### src/rtl/imem_fetch_ctrl.sv
// Instruction-fetch sequencer: owns the PC, addresses a combinational instruction
// memory and holds the returned word in a one-entry valid/ready stage for decode.
module imem_fetch_ctrl #(
    parameter int               XLEN     = 32,
    parameter logic [XLEN-1:0]  RESET_PC = 32'h0000_0000
) (
    input  logic            clk,
    input  logic            rst_n,
    input  logic            start,
    input  logic            halt_req,
    input  logic            redir_valid,
    input  logic [XLEN-1:0] redir_pc,
    output logic [XLEN-1:0] imem_addr,
    input  logic [XLEN-1:0] imem_rdata,
    output logic [XLEN-1:0] inst,
    output logic [XLEN-1:0] inst_pc,
    output logic            inst_valid,
    input  logic            inst_ready,
    output logic            busy,
    output logic            fault,
    output logic [XLEN-1:0] fetch_count
);

    localparam logic [1:0] ST_IDLE  = 2'd0;
    localparam logic [1:0] ST_RUN   = 2'd1;
    localparam logic [1:0] ST_HALT  = 2'd2;
    localparam logic [1:0] ST_FAULT = 2'd3;

    localparam logic [XLEN-1:0] PC_STEP   = {{(XLEN-3){1'b0}}, 3'b100};
    localparam logic [XLEN-1:0] COUNT_ONE = {{(XLEN-1){1'b0}}, 1'b1};
    localparam logic [XLEN-1:0] ZERO_WORD = {XLEN{1'b0}};

    logic [1:0]      state_r, state_s;
    logic [XLEN-1:0] pc_r, pc_s;
    logic [XLEN-1:0] inst_r, inst_s;
    logic [XLEN-1:0] inst_pc_r, inst_pc_s;
    logic [XLEN-1:0] fetch_count_r, fetch_count_s;
    logic            inst_valid_r, inst_valid_s;
    logic            fault_r, fault_s;
    logic            busy_r;
    logic            redir_s;
    logic            fire_s;

    // Next-state: redirect outranks halt, halt outranks start, start outranks fetch.
    always_comb begin
        state_s       = state_r;
        pc_s          = pc_r;
        inst_s        = inst_r;
        inst_pc_s     = inst_pc_r;
        inst_valid_s  = inst_valid_r;
        fault_s       = fault_r;
        fetch_count_s = fetch_count_r;
        fire_s        = 1'b0;
        redir_s       = redir_valid && (state_r != ST_FAULT);

        if (redir_s) begin
            pc_s         = redir_pc;
            inst_valid_s = 1'b0;
            if (redir_pc[1:0] != 2'b00) begin
                fault_s = 1'b1;
                state_s = ST_FAULT;
            end else begin
                fault_s = fault_r;
                state_s = state_r;
            end
        end else begin
            case (state_r)
                ST_IDLE, ST_HALT: begin
                    if (start && !halt_req) begin
                        state_s = ST_RUN;
                    end else begin
                        state_s = state_r;
                    end
                end
                ST_RUN: begin
                    if (halt_req) begin
                        state_s = ST_HALT;
                    end else if (!inst_valid_r || inst_ready) begin
                        fire_s = 1'b1;
                    end else begin
                        fire_s = 1'b0;
                    end
                end
                ST_FAULT: state_s = ST_FAULT;
                default:  state_s = ST_IDLE;
            endcase

            // A fetch refills the stage; otherwise an accepted word just drains it.
            if (fire_s) begin
                inst_s        = imem_rdata;
                inst_pc_s     = pc_r;
                inst_valid_s  = 1'b1;
                pc_s          = pc_r + PC_STEP;
                fetch_count_s = fetch_count_r + COUNT_ONE;
            end else if (inst_valid_r && inst_ready) begin
                inst_valid_s = 1'b0;
            end else begin
                inst_valid_s = inst_valid_r;
            end
        end
    end

    // State and output registers; busy is registered from the next state.
    always_ff @(posedge clk or negedge rst_n) begin
        if (!rst_n) begin
            state_r       <= ST_IDLE;
            pc_r          <= RESET_PC;
            inst_r        <= ZERO_WORD;
            inst_pc_r     <= ZERO_WORD;
            inst_valid_r  <= 1'b0;
            fault_r       <= 1'b0;
            fetch_count_r <= ZERO_WORD;
            busy_r        <= 1'b0;
        end else begin
            state_r       <= state_s;
            pc_r          <= pc_s;
            inst_r        <= inst_s;
            inst_pc_r     <= inst_pc_s;
            inst_valid_r  <= inst_valid_s;
            fault_r       <= fault_s;
            fetch_count_r <= fetch_count_s;
            busy_r        <= (state_s == ST_RUN);
        end
    end

    assign imem_addr   = pc_r;
    assign inst        = inst_r;
    assign inst_pc     = inst_pc_r;
    assign inst_valid  = inst_valid_r;
    assign busy        = busy_r;
    assign fault       = fault_r;
    assign fetch_count = fetch_count_r;

endmodule

### config.mk
export PLATFORM = asap7
export DESIGN_NAME = imem_fetch_ctrl
export DESIGN_NICKNAME = d
export VERILOG_FILES = /design/src/rtl/imem_fetch_ctrl.sv
export SDC_FILE = /design/constraint.sdc
export NUM_CORES = 1
export LEC_CHECK = 0
export ABC_AREA = 0
export ABC_CLOCK_PERIOD_IN_PS = 665
export BUFFER_PORTS_ARGS = -buffer_cell BUFx2_ASAP7_75t_R
export CORE_MARGIN = 3
export CORE_UTILIZATION = 55
export CORNER = BC
export DETAILED_ROUTE_END_ITERATION = 10
export GPL_ROUTABILITY_DRIVEN = 0
export PLACE_DENSITY = 0.83
export SLEW_MARGIN = 20
export SYNTH_ARGS = -nofsm -noshare
export SYNTH_HDL_FRONTEND = slang
export SYNTH_SLANG_ARGS = --single-unit
### constraint.sdc
# times in ps, capacitances in fF
create_clock -name clk -period 665 [get_ports clk]
set_input_delay 66.5 -clock clk [delete_from_list [all_inputs] [get_ports clk]]
set_output_delay 66.5 -clock clk [all_outputs]
set_load 10 [all_outputs]
Word level (Yosys, flattened, before mapping)
Cells that the tools add are included.
- register bits: 133
- input bits: 70
- output and inout bits: 131
- word-level logic and storage cells: 43
- add/sub/neg operators: 2
- equality and inequality tests: 5
- muxes and demuxes: 14
- bitwise gates (word level): 1
- reductions and logical operators: 13
- operators with widths (operator ; number):
    two-way mux 32 bit ; 2
    adder 32 x 1 -> 32 bit, second input constant ; 1
    adder 32 x 3 -> 32 bit, second input constant ; 1
    two-way mux 2 bit ; 4
    two-way mux 1 bit ; 7
    one-hot mux 2 bit (3 select lines) ; 1
    == test 2 x 1 -> 1 bit, second input constant ; 2
    == test 2 bit, second input constant ; 2
    AND reduction 2 bit ; 2
    nonzero test 2 bit ; 2
    logical AND 1 bit ; 3
    nonzero test 3 bit ; 1
    zero test 1 bit ; 2
    zero test 2 bit ; 1
    != test 2 bit, second input constant ; 1
    OR reduction 2 bit ; 1
    logical OR 1 bit ; 1
    inverter 1 bit ; 1

Depth between registers and ports, before layout
Gate-level depths: netlist (run 1).
- depth in word-level cells: 8
- mapped depth: 8

Least setup slack after synthesis (run 1)
OpenSTA, ideal clock, no wires.
- path type: input to register
- from: input redir_valid
- to: register fetch_count_r[27] (netlist: fetch_count[27])
- setup time: 14.8 ps
- arrival: 227.9 ps
- slack: 422.4 ps
- cell stages on the path: 6
- path buffers: 2
- path through: BUFx2 -> OR5x1 -> OR5x1 -> BUFx2 -> OR4x1 -> XNOR2x2
- cells in the longest elaborated chain, start to end: 3
- ends and longest elaborated chain (item ; RTL line ; RTL):
    from (decl) ; 11 ; input logic redir_valid,
    logical AND 1 bit ; 54 ; redir_s = redir_valid && (state_r != ST_FAULT);
    inverter 1 bit (no source line) ; -- ;
    AND reduction 2 bit (no source line) ; -- ;
    to (signal assigned) ; 121 ; fetch_count_r <= fetch_count_s;
    to (decl) ; 37 ; logic [XLEN-1:0] fetch_count_r, fetch_count_s;
No other way between the ends.
A chain may end at the register's enable or synchronous reset.

Worst setup path in the final report (run 1)
- from: register state_r[0]
- to: register pc_r[22] (netlist: imem_addr[22])
- cells in the longest elaborated chain, start to end: 4
- elaborated cells on any way between the ends: 7
- ends and longest elaborated chain (item ; RTL line ; RTL):
    from (decl) ; 33 ; logic [1:0] state_r, state_s;
    from (signal assigned) ; 115 ; state_r <= state_s;
    == test 2 x 1 -> 1 bit ; 67 ; case (state_r)
    two-way mux 1 bit ; 67 ;
    two-way mux 1 bit ; 56 ; if (redir_s) begin
    nonzero test 2 bit (no source line) ; -- ;
    to (signal assigned) ; 116 ; pc_r <= pc_s;
    to (decl) ; 34 ; logic [XLEN-1:0] pc_r, pc_s;
Parallel ways exist; a longest one is shown, timed or not. The select of a mux whose other input is x is not followed.

==> results of run 1 <==
==> synthesized netlist by cell type, drive strengths merged (7+ instances only) <==
cell	instances	share of area
OR4	28	0.029
DFFASRHQN	133	0.52
OR2	13	0.012
OR5	15	0.018
XNOR2	49	0.081
AND3	7	0.0063
AO21	65	0.058
BUF	36	0.028
NAND2	34	0.030
INV	137	0.061
NOR2	11	0.0098
OAI21	10	0.012
OA21	37	0.039
AND2	52	0.047
OR3	34	0.031
==> cell families (layout without fill, tap and decap cells) <==
group	count (synthesis)	in the layout
other cells	1	133
simple gates	198	198
buf+inv	173	371
flops	133	133
xor+xnor	49	49
compound gates	125	125
==> worst paths after layout <==
check / startpoint / to / slack, ps / cells after the start
max in group asynchronous: rst_n / fault / 518 / 2
hold reg to reg: fault / fault / 38 / 1
hold / removal: redir_pc[10] / imem_addr[10] / 17 / 2
setup / recovery: state_r[0] / imem_addr[22] / 346 / 4
min in group asynchronous: rst_n / fetch_count[31] / 20 / 1
setup reg to reg: state_r[0] / imem_addr[22] / 346 / 4
==> area by class of cell <==
type,instances,area share
clock buffers,22,0.0366
well taps,96,0.0226
multi-input cells,372,0.312
repair buffers,203,0.120
clock inverters,9,0.00624
inverters,137,0.0485
flip-flops and latches,133,0.407
tie cells,133,0.0470
==> power groups by stage <==
stage / Sequential, uW / Clock (uW) / Combinational [uW]
global placement: 551 / 0 / 954
detailed placement: 554 / 0 / 959
global route: 555 / 340 / 985
floorplan: 526 / 0 / 785
CTS: 547 / 329 / 961
finish: 548 / 327 / 951
==> worst max-delay path, cell delays in order, from the launching register on <==
cell,delay [ps]
DFFASRHQNx1,59
INVx1,24
AND4x2,89
BUFx3,61
AO221x1,31
==> stage by stage <==
step / util / hold WS (ps) / setup slack (ps) / total power (uW)
floorplan: - / 36.0 / 422 / 1310
global placement: 0.688 / 37.3 / 346 / 1510
detailed placement: 0.688 / 37.5 / 343 / 1510
CTS: 0.719 / 15.9 / 355 / 1840
global route: 0.719 / 14.3 / 335 / 1880
finish: 0.719 / 17.4 / 346 / 1830
==> cells in the final DEF (no fill, tap or decap) <==
master	instances
AND2x2	52
AND3x1	7
AND4x1	1
AND4x2	1
AND5x1	2
AO21x1	65
AO221x1	4
AO22x1	1
AO32x1	3
BUFx10	16
BUFx12	5
BUFx2	199
BUFx3	4
BUFx4	1
DFFASRHQNx1	133
INVx1	136
INVx2	1
INVx3	3
INVx4	4
INVx5	2
NAND2x1	34
NOR2x1	11
OA211x2	4
OA21x2	37
OAI21x1	10
OAI22x1	1
OR2x2	13
OR3x1	32
OR3x2	2
OR4x1	27
OR4x2	1
OR5x1	15
TIEHIx1	133
XNOR2x1	6
XNOR2x2	43
==> sequential cells by signal, summed over array words and instances (netlist names) <==
| register | cells |
|---|---|
| fetch_count | 32 |
| busy | 1 |
| state_r | 2 |
| fault | 1 |
| imem_addr | 32 |
| inst_valid | 1 |
| inst | 32 |
| inst_pc | 32 |
==> layer usage <==
layer	up-vias	GRT usage	part of all wire	routed length, um
M1	2663	-	-	-
M2	3814	0.157	0.33	808
M3	537	0.142	0.43	1050
M4	122	0.0517	0.17	413
M5	0	0.0296	0.063	153
M6	0	0	0	0
M7	-	0	0	0
==> results.py, run 1 <==
metrics = {
    "synthesis": {
        "synth_area_um2": 97.8,
        "synth-compound-area-share": 0.126,
        "avgSynthCellArea_um2": 0.144,
        "synth.distinct_cells": 29,
        "synthAdderAreaFrac": 0,
        "ys_seq_area_frac": 0.516,
        "async_flop_share": 1.00,
        "synthCells": 679,
        "synth-simple-area-share": 0.187,
        "synth_ff_type": "DFFASRHQNx1",
        "synth_xor_xnor_area_share": 0.0812,
        "synth_comb_area_leader": "simple AND/OR/NAND/NOR gates",
        "synth-seq-cells": 133,
        "ys_warn_count": 1,
    },
    "route": {
        "drt_wl_total_mm": 2.42,
        "ant_nets": 0,
        "vias": 7136,
        "viasPerCell": 6.46,
        "first_iter_violations": 130,
        "drc": 0,
        "wl_per_cell_um": 2.19,
        "first_pass_iters": 4,
    },
    "clock_network": {
        "cts_tree": "built",
        "hold_buffers": 0,
        "htreeDepth": 4,
        "numClockSinks": 133,
        "cts_root_buffer": "BUFx4",
        "cts_resized": 0,
        "cts.clk_slew.worst_paths_ps": 12,
        "cts_setup_buffers": 0,
        "tritoncts.num_buffers": 17,
        "insertion_delay_ps": 61,
        "cts_buffer_depth": 2,
    },
    "finish": {
        "final_cell_area_um2": 124,
        "register_area_um2": 50.4,
        "final_cell_count_no_fill": 1105,
        "drive_above_1_share": 0.385,
        "multiInputGateArea_um2": 38.6,
        "nFillCells": 893,
        "n_antenna_cell": 0,
        "nets": 1067,
        "syn2layout_area_growth_pct": 26.6,
    },
    "grt": {
        "grt_overflow": 0,
        "grt_usage": 0.0768,
        "grt_max_degree": 74,
        "grt_pass1_vias": 6422,
        "grt_pass1_wl_mm": 3.59,
    },
    "placed_design": {
        "io_buffers": 200,
        "place_area_um2": 118,
        "dpl.hpwl_mm": 1.91,
        "dp_cells": 1074,
    },
    "timing": {
        "tns_ps": 0,
        "rsz0062_at_grt": "false",
        "hold_viol": 0,
        "setup_viol": 0,
        "max_slew_margin": 0.222,
        "max_slew.worst_pin.slew_ps": 249,
        "maxSlewViolCount": 0,
        "min_period_ps": 319,
        "clock.fmax_mhz": 3140,
        "post-route-period-util": 0.479,
        "finClkSkew_ps": 3.87,
    },
    "flow_run": {
        "max-cap-violations": 0,
    },
    "floorplanning": {
        "start_util": 0.568,
        "die_x_um": 19.3,
        "core_area_um2": 172,
        "die-area_um2": 374,
        "io_pins": 201,
        "die_y_um": 19.3,
        "rows": 48,
    },
    "power": {
        "intPower_uw": 958,
        "sequentialPowerShare": 0.300,
        "clockPowerShare": 0.179,
        "power.switching_uw": 868,
        "comb_power_share": 0.521,
        "switching_share": 0.475,
        "cellLeakagePower_uw": 0.0610,
        "powerDensity_nw_per_um2": 14700,
        "vdd_drop_max_uv": 3940,
    },
    "worst_setup_path": {
        "setup.worst_path.start_class": "register",
        "critPathMaxFanout": 73,
        "worstSetupPathType": "register to register",
        "crit_required_ps": 711,
        "worstSetupEndpointType": "register",
        "arrival_ps": 364,
    },
    "hold_path": {
        "hp-class": "input pin to register",
    },
    "outcome": {
        "status": "complete, no violations",
    },
}
No activity file was read; power rests on OpenSTA's default activity.
==> run 2: changes to the inputs <==
- ABC_AREA: 0 -> 1
- ABC_CLOCK_PERIOD_IN_PS: 665 -> 290
- CORE_UTILIZATION: 55 -> 50
- PLACE_DENSITY: 0.83 -> 0.78
- clock period: 665 -> 290 ps (I/O delays scaled with it)
==> run 2 against run 1 <==
  * Sequential power up 93%
  * Critical path type unchanged
  * Synthesized cell count up 27%
  * Flip-flop and latch count is the same
  * Global-route usage rose by 0.38 points
  * Largest power group unchanged
  * Die area increased by 19%
  * Fmax rose by 16%
==> results.py, run 2 <==
metrics = {
    "grt": {
        "grt_max_degree": 76,
        "grt_usage": 0.0806,
        "grt_overflow": 0,
        "grt_pass1_vias": 8290,
        "grt_pass1_wl_mm": 4.64,
    },
    "worst_setup_path": {
        "critPathMaxFanout": 38,
        "path_cells": "NAND2x1, NOR2x2, BUFx3, NAND2x2, NAND2x2, INVx3, AOI22x1, NAND3x1",
        "cp_top_family": "simple AND/OR/NAND/NOR gates",
        "crit_required_ps": 335,
        "crit_slowest_cell": "DFFASRHQNx1",
        "cp.depth": 8,
        "worstSetupPathType": "register to register",
        "arrival_ps": 321,
        "cpMostUsedCell": "NAND2x2",
        "ff2ff_path_depth": 8,
        "cp_slowest_stage_delay_ps": 52,
        "setup.worst_path.start_class": "register",
        "worstSetupEndpointType": "register",
        "crit_buf_inv": 2,
    },
    "placed_design": {
        "dp_cells": 1279,
        "dpl.hpwl_mm": 2.31,
        "io_buffers": 200,
    },
    "power": {
        "power_uw": 3480,
        "powerDensity_nw_per_um2": 23300,
        "vdd_drop_max_uv": 9260,
        "cellLeakagePower_uw": 0.0778,
    },
    "flow_run": {
        "max-cap-violations": 0,
    },
    "route": {
        "first_pass_iters": 4,
        "vias": 8962,
        "first_iter_violations": 275,
        "wl_per_cell_um": 2.13,
        "drt_wl_total_mm": 3.03,
        "ant_nets": 0,
        "viasPerCell": 6.30,
        "drc": 0,
    },
    "floorplanning": {
        "io_pins": 201,
        "start_util": 0.510,
        "core_area_um2": 224,
        "die_y_um": 21.1,
        "die_x_um": 21.1,
        "rows": 55,
        "die-area_um2": 446,
    },
    "timing": {
        "max_slew_margin": 0.576,
        "finClkSkew_ps": 4.32,
        "clock.fmax_mhz": 3630,
        "setup_viol": 0,
        "min_period_ps": 276,
        "holdWs_ps": 3.13,
        "maxSlewViolCount": 0,
        "post-route-period-util": 0.951,
        "max_slew.worst_pin.slew_ps": 136,
        "tns_ps": 0,
        "rsz0062_at_grt": "false",
        "hold_viol": 0,
    },
    "outcome": {
        "status": "complete, no violations",
    },
    "clock_network": {
        "cts_root_buffer": "BUFx4",
        "numClockSinks": 133,
        "cts.clk_slew.worst_paths_ps": 12,
        "cts_buffer_depth": 2,
        "htreeDepth": 4,
        "tritoncts.num_buffers": 17,
        "insertion_delay_ps": 62,
        "cts_tree": "built",
    },
    "synthesis": {
        "synthAdderAreaFrac": 0,
        "synthCells": 863,
        "avgSynthCellArea_um2": 0.132,
        "ys_warn_count": 1,
        "yosys.area.top_type_share": 0.441,
        "ys_seq_area_frac": 0.441,
        "synth-seq-cells": 133,
        "synth_xor_xnor_area_share": 0.0407,
        "synth.area.top_cells": "DFFASRHQNx1 (44%), NAND2x1 (9.5%), NOR2x1 (9.5%)",
        "synth.most_common_cell": "INVx1",
        "synth-simple-area-share": 0.292,
        "synth_ff_type": "DFFASRHQNx1",
        "yosys.area.top_type": "DFFASRHQNx1",
        "synth_comb_area_leader": "simple AND/OR/NAND/NOR gates",
        "synth.distinct_cells": 29,
        "synth-compound-area-share": 0.139,
        "synthTopCellsByCount": "INVx1 (155), DFFASRHQNx1 (133), NAND2x1 (124), NOR2x1 (124), AO21x1 (64)",
        "async_flop_share": 1.00,
        "synth_area_um2": 114,
    },
    "finish": {
        "layout_common_cells": "BUFx2 (308), INVx1 (155), DFFASRHQNx1 (133), TIEHIx1 (133)",
        "n_antenna_cell": 0,
        "final_common_cell": "BUFx2",
        "final_cell_count_no_fill": 1423,
        "drive_above_1_share": 0.333,
        "syn2layout_area_growth_pct": 31.0,
        "nets": 1370,
    },
    "hold_path": {
        "hp-class": "input pin to register",
        "holdPathStages": 4,
    },
}
[run 2: cell types whose count changed in the layout (fill, tap and decap cells not counted), sizes merged, moves of 33 or more]
cell,before,now
AND2,52,17
AND3,7,44
BUF,225,341
NAND2,34,129
NOR2,11,130
OR3,34,1
XNOR2,49,1
[run 2: routing by layer]
metal	vias to the layer above	routed length, um	track usage
M6	0	0	0
M4	120	469	0.0506
M2	4821	1050	0.167
M5	0	155	0.0285
M3	622	1360	0.151
M1	3399	-	-
M7	-	0	0
[run 2: cell families after synthesis]
group	Yosys count
AOI/OAI and AO/OA	152
DFF	133
buffers and inverters	192
and+or+nand+nor	356
other	1
xor gates and xnor gates	29
[run 2: path summary, 6_finish.rpt]
| path | start | end | slack (ps) |
|---|---|---|---|
| worst max-delay path | state_r[1] | imem_addr[17] | 14 |
| worst min-delay path | imem_rdata[2] | inst[2] | 3 |
| worst max register to register | state_r[1] | imem_addr[17] | 14 |
| worst min register to register | fault | fault | 38 |
| max in group asynchronous | rst_n | fetch_count[7] | 207 |
| min in group asynchronous | rst_n | inst_pc[7] | 6 |
[run 2: area by class of cell]
class / instances / area, um2
Clock inverter: 11 / 1.25
Clock buffer: 21 / 4.24
Fill cell: 1191 / 74.2
Multi-Input combinational cell: 537 / 53.9
Timing Repair Buffer: 320 / 23.8
Tap cell: 110 / 3.21
Sequential cell: 133 / 50.4
Inverter: 158 / 6.97
Tie cell: 133 / 5.82
[run 2: what timing repair did]
item                       in CTS  in global routing
setup buffers                   0                  3
gates resized for setup         0                  0
hold buffers                  109                  0
setup endpoints to repair       0                  9
hold endpoints to repair      170                  0
[run 2: stage by stage]
step	area (um2)	worst slack [ps]	utilization
6_report	150	14.2	0.668
5_1_grt	150	6.21	0.668
4_1_cts	149	8.83	0.667
3_5_place_dp	136	14.5	0.607
3_3_place_gp	136	17.5	0.607
2_1_floorplan	120	73.7	-
[run 2: tightest hold or removal path, stage by stage]
cell    delay (ps)
BUFx2           11
BUFx2           12
AND3x1          10
AO21x1          13
[run 2: power breakdown]
part / total (uW) / leakage [uW] / internal, uW / switching [uW]
logic: 1670 / 0.0584 / 480 / 1190
registers: 1060 / 0.0146 / 860 / 202
clock network: 751 / 0.00486 / 435 / 316
==> run 3: changes to the inputs <==
- MAX_ROUTING_LAYER: not set -> M5
==> run 3 against run 2 <==
  * Count of clock-buffer cells in the layout shrank 4
  * Fmax shrank 2.2%
  * Wire length grew 0.13%
  * Die area is the same
==> results.py, run 3 (synthesis results as in run 2) <==
metrics = {
    "route": {
        "viasPerCell": 6.26,
        "drc": 0,
        "vias": 8950,
        "first_iter_violations": 213,
        "wl_per_cell_um": 2.12,
        "first_pass_iters": 4,
        "drt_wl_total_mm": 3.03,
        "ant_nets": 0,
    },
    "clock_network": {
        "insertion_delay_ps": 63,
        "cts_buffer_depth": 2,
        "tritoncts.num_buffers": 17,
        "cts.clk_slew.worst_paths_ps": 14,
        "htreeDepth": 4,
        "cts_tree": "built",
        "numClockSinks": 133,
        "cts_root_buffer": "BUFx4",
    },
    "timing": {
        "finClkSkew_ps": 5.33,
        "setup_viol": 0,
        "maxSlewViolCount": 0,
        "hold_viol": 0,
        "min_period_ps": 282,
        "tns_ps": 0,
        "post-route-period-util": 0.972,
        "max_slew.worst_pin.slew_ps": 171,
        "max_slew_margin": 0.466,
        "rsz0062_at_grt": "false",
        "clock.fmax_mhz": 3550,
    },
    "worst_setup_path": {
        "critPathMaxFanout": 38,
        "arrival_ps": 328,
        "ff2ff_path_depth": 8,
        "r2r_start": "state_r[1]",
        "rrSetupSlack_ps": 8,
        "setup.worst_path.start_class": "register",
        "r2r-end": "imem_addr[17]",
        "crit_start": "state_r[1]",
        "crit_required_ps": 336,
        "worstSetupPathType": "register to register",
        "worstSetupEndpointType": "register",
    },
    "placed_design": {
        "dpl.hpwl_mm": 2.30,
        "io_buffers": 200,
    },
    "finish": {
        "nets": 1377,
        "syn2layout_area_growth_pct": 32.1,
        "layout_common_cells": "BUFx2 (313), INVx1 (155), DFFASRHQNx1 (133), TIEHIx1 (133)",
        "n_antenna_cell": 0,
        "final_common_cell": "BUFx2",
        "drive_above_1_share": 0.336,
    },
    "floorplanning": {
        "io_pins": 201,
        "die_x_um": 21.1,
        "start_util": 0.510,
        "core_area_um2": 224,
        "die-area_um2": 446,
        "die_y_um": 21.1,
        "rows": 55,
    },
    "hold_path": {
        "hold_end": "imem_addr[27]",
        "min_from": "redir_pc[27]",
        "holdPathStages": 6,
        "hp-class": "input pin to register",
    },
    "power": {
        "cellLeakagePower_uw": 0.0781,
        "power_uw": 3440,
        "powerDensity_nw_per_um2": 22800,
        "vdd_drop_max_uv": 11700,
    },
    "grt": {
        "grt_usage": 0.105,
        "grt_max_degree": 76,
        "grt_pass1_vias": 8298,
        "grt_overflow": 0,
        "grt_pass1_wl_mm": 4.64,
    },
    "outcome": {
        "status": "complete, no violations",
    },
    "flow_run": {
        "max-cap-violations": 0,
    },
}
run 3: changes by cell type in the layout (fill, tap and decap cells not counted), sizes merged:
cell / change
INV: -1
CKINVDC: +5
BUF: +3
run 3: routing by layer:
| metal | wire length, um | up-vias | GRT usage | share of wire |
|---|---|---|---|---|
| M6 | 0 | 0 | - | 0 |
| M3 | 1400 | 646 | 0.155 | 0.46 |
| M2 | 1110 | 4767 | 0.179 | 0.36 |
| M7 | 0 | - | - | 0 |
| M4 | 418 | 124 | 0.0399 | 0.14 |
| M1 | - | 3413 | - | - |
| M5 | 113 | 0 | 0.0202 | 0.037 |
run 3: worst max-delay path, stage by stage (launching register included):
cell and delay (ps):
DFFASRHQNx1 52, NAND2x1 25, NOR2x2 14, BUFx3 31, NAND2x2 35, NAND2x2 32, INVx4 27, AOI22x1 12
NAND3x1 11
run 3: worst max path at each step:
stage / endpoint / slack (ps) / cells past startpoint
after global routing: imem_addr[17] / 2 / 8
final: imem_addr[17] / 8 / 8
after floorplan: fetch_count[21] / 74 / 8
after detailed placement: imem_addr[17] / 13 / 8
after CTS: imem_addr[17] / 10 / 8
after global placement: imem_addr[17] / 19 / 8
run 3: per-stage QoR:
step | hold slack (ps) | cells | setup WS [ps] | util | area (um2)
floorplan | 12.1 | 995 | 73.7 | - | 120
global placement | 23.4 | 1279 | 19.1 | 0.607 | 136
detailed placement | 23.3 | 1279 | 12.7 | 0.607 | 136
CTS | 0.104 | 1423 | 9.65 | 0.672 | 150
global route | 0.456 | 1430 | 2.30 | 0.674 | 151
finish | 2.98 | 1430 | 8.02 | 0.674 | 151
run 3: layout make-up:
type | count | area (um2)
Inverter | 158 | 6.98
Multi-Input combinational cell | 537 | 53.9
Sequential cell | 133 | 50.4
Clock buffer | 17 | 3.37
Tie cell | 133 | 5.82
Tap cell | 110 | 3.21
Timing Repair Buffer | 327 | 24.3
Clock inverter | 15 | 2.89
Fill cell | 1184 | 72.9
run 3: power breakdown:
part | leakage (uW) | total (uW) | internal (uW) | switching, uW
sequential | 0.0146 | 1060 | 860 | 203
combinational | 0.0590 | 1660 | 481 | 1180
clock | 0.00451 | 716 | 368 | 347
run 3: timing repair:
| item | CTS | global route |
|---|---|---|
| setup buffers | 0 | 5 |
| gates resized for setup | 0 | 1 |
| hold endpoints to repair | 197 | 2 |
| setup endpoints to repair | 0 | 7 |
| hold buffers | 112 | 2 |
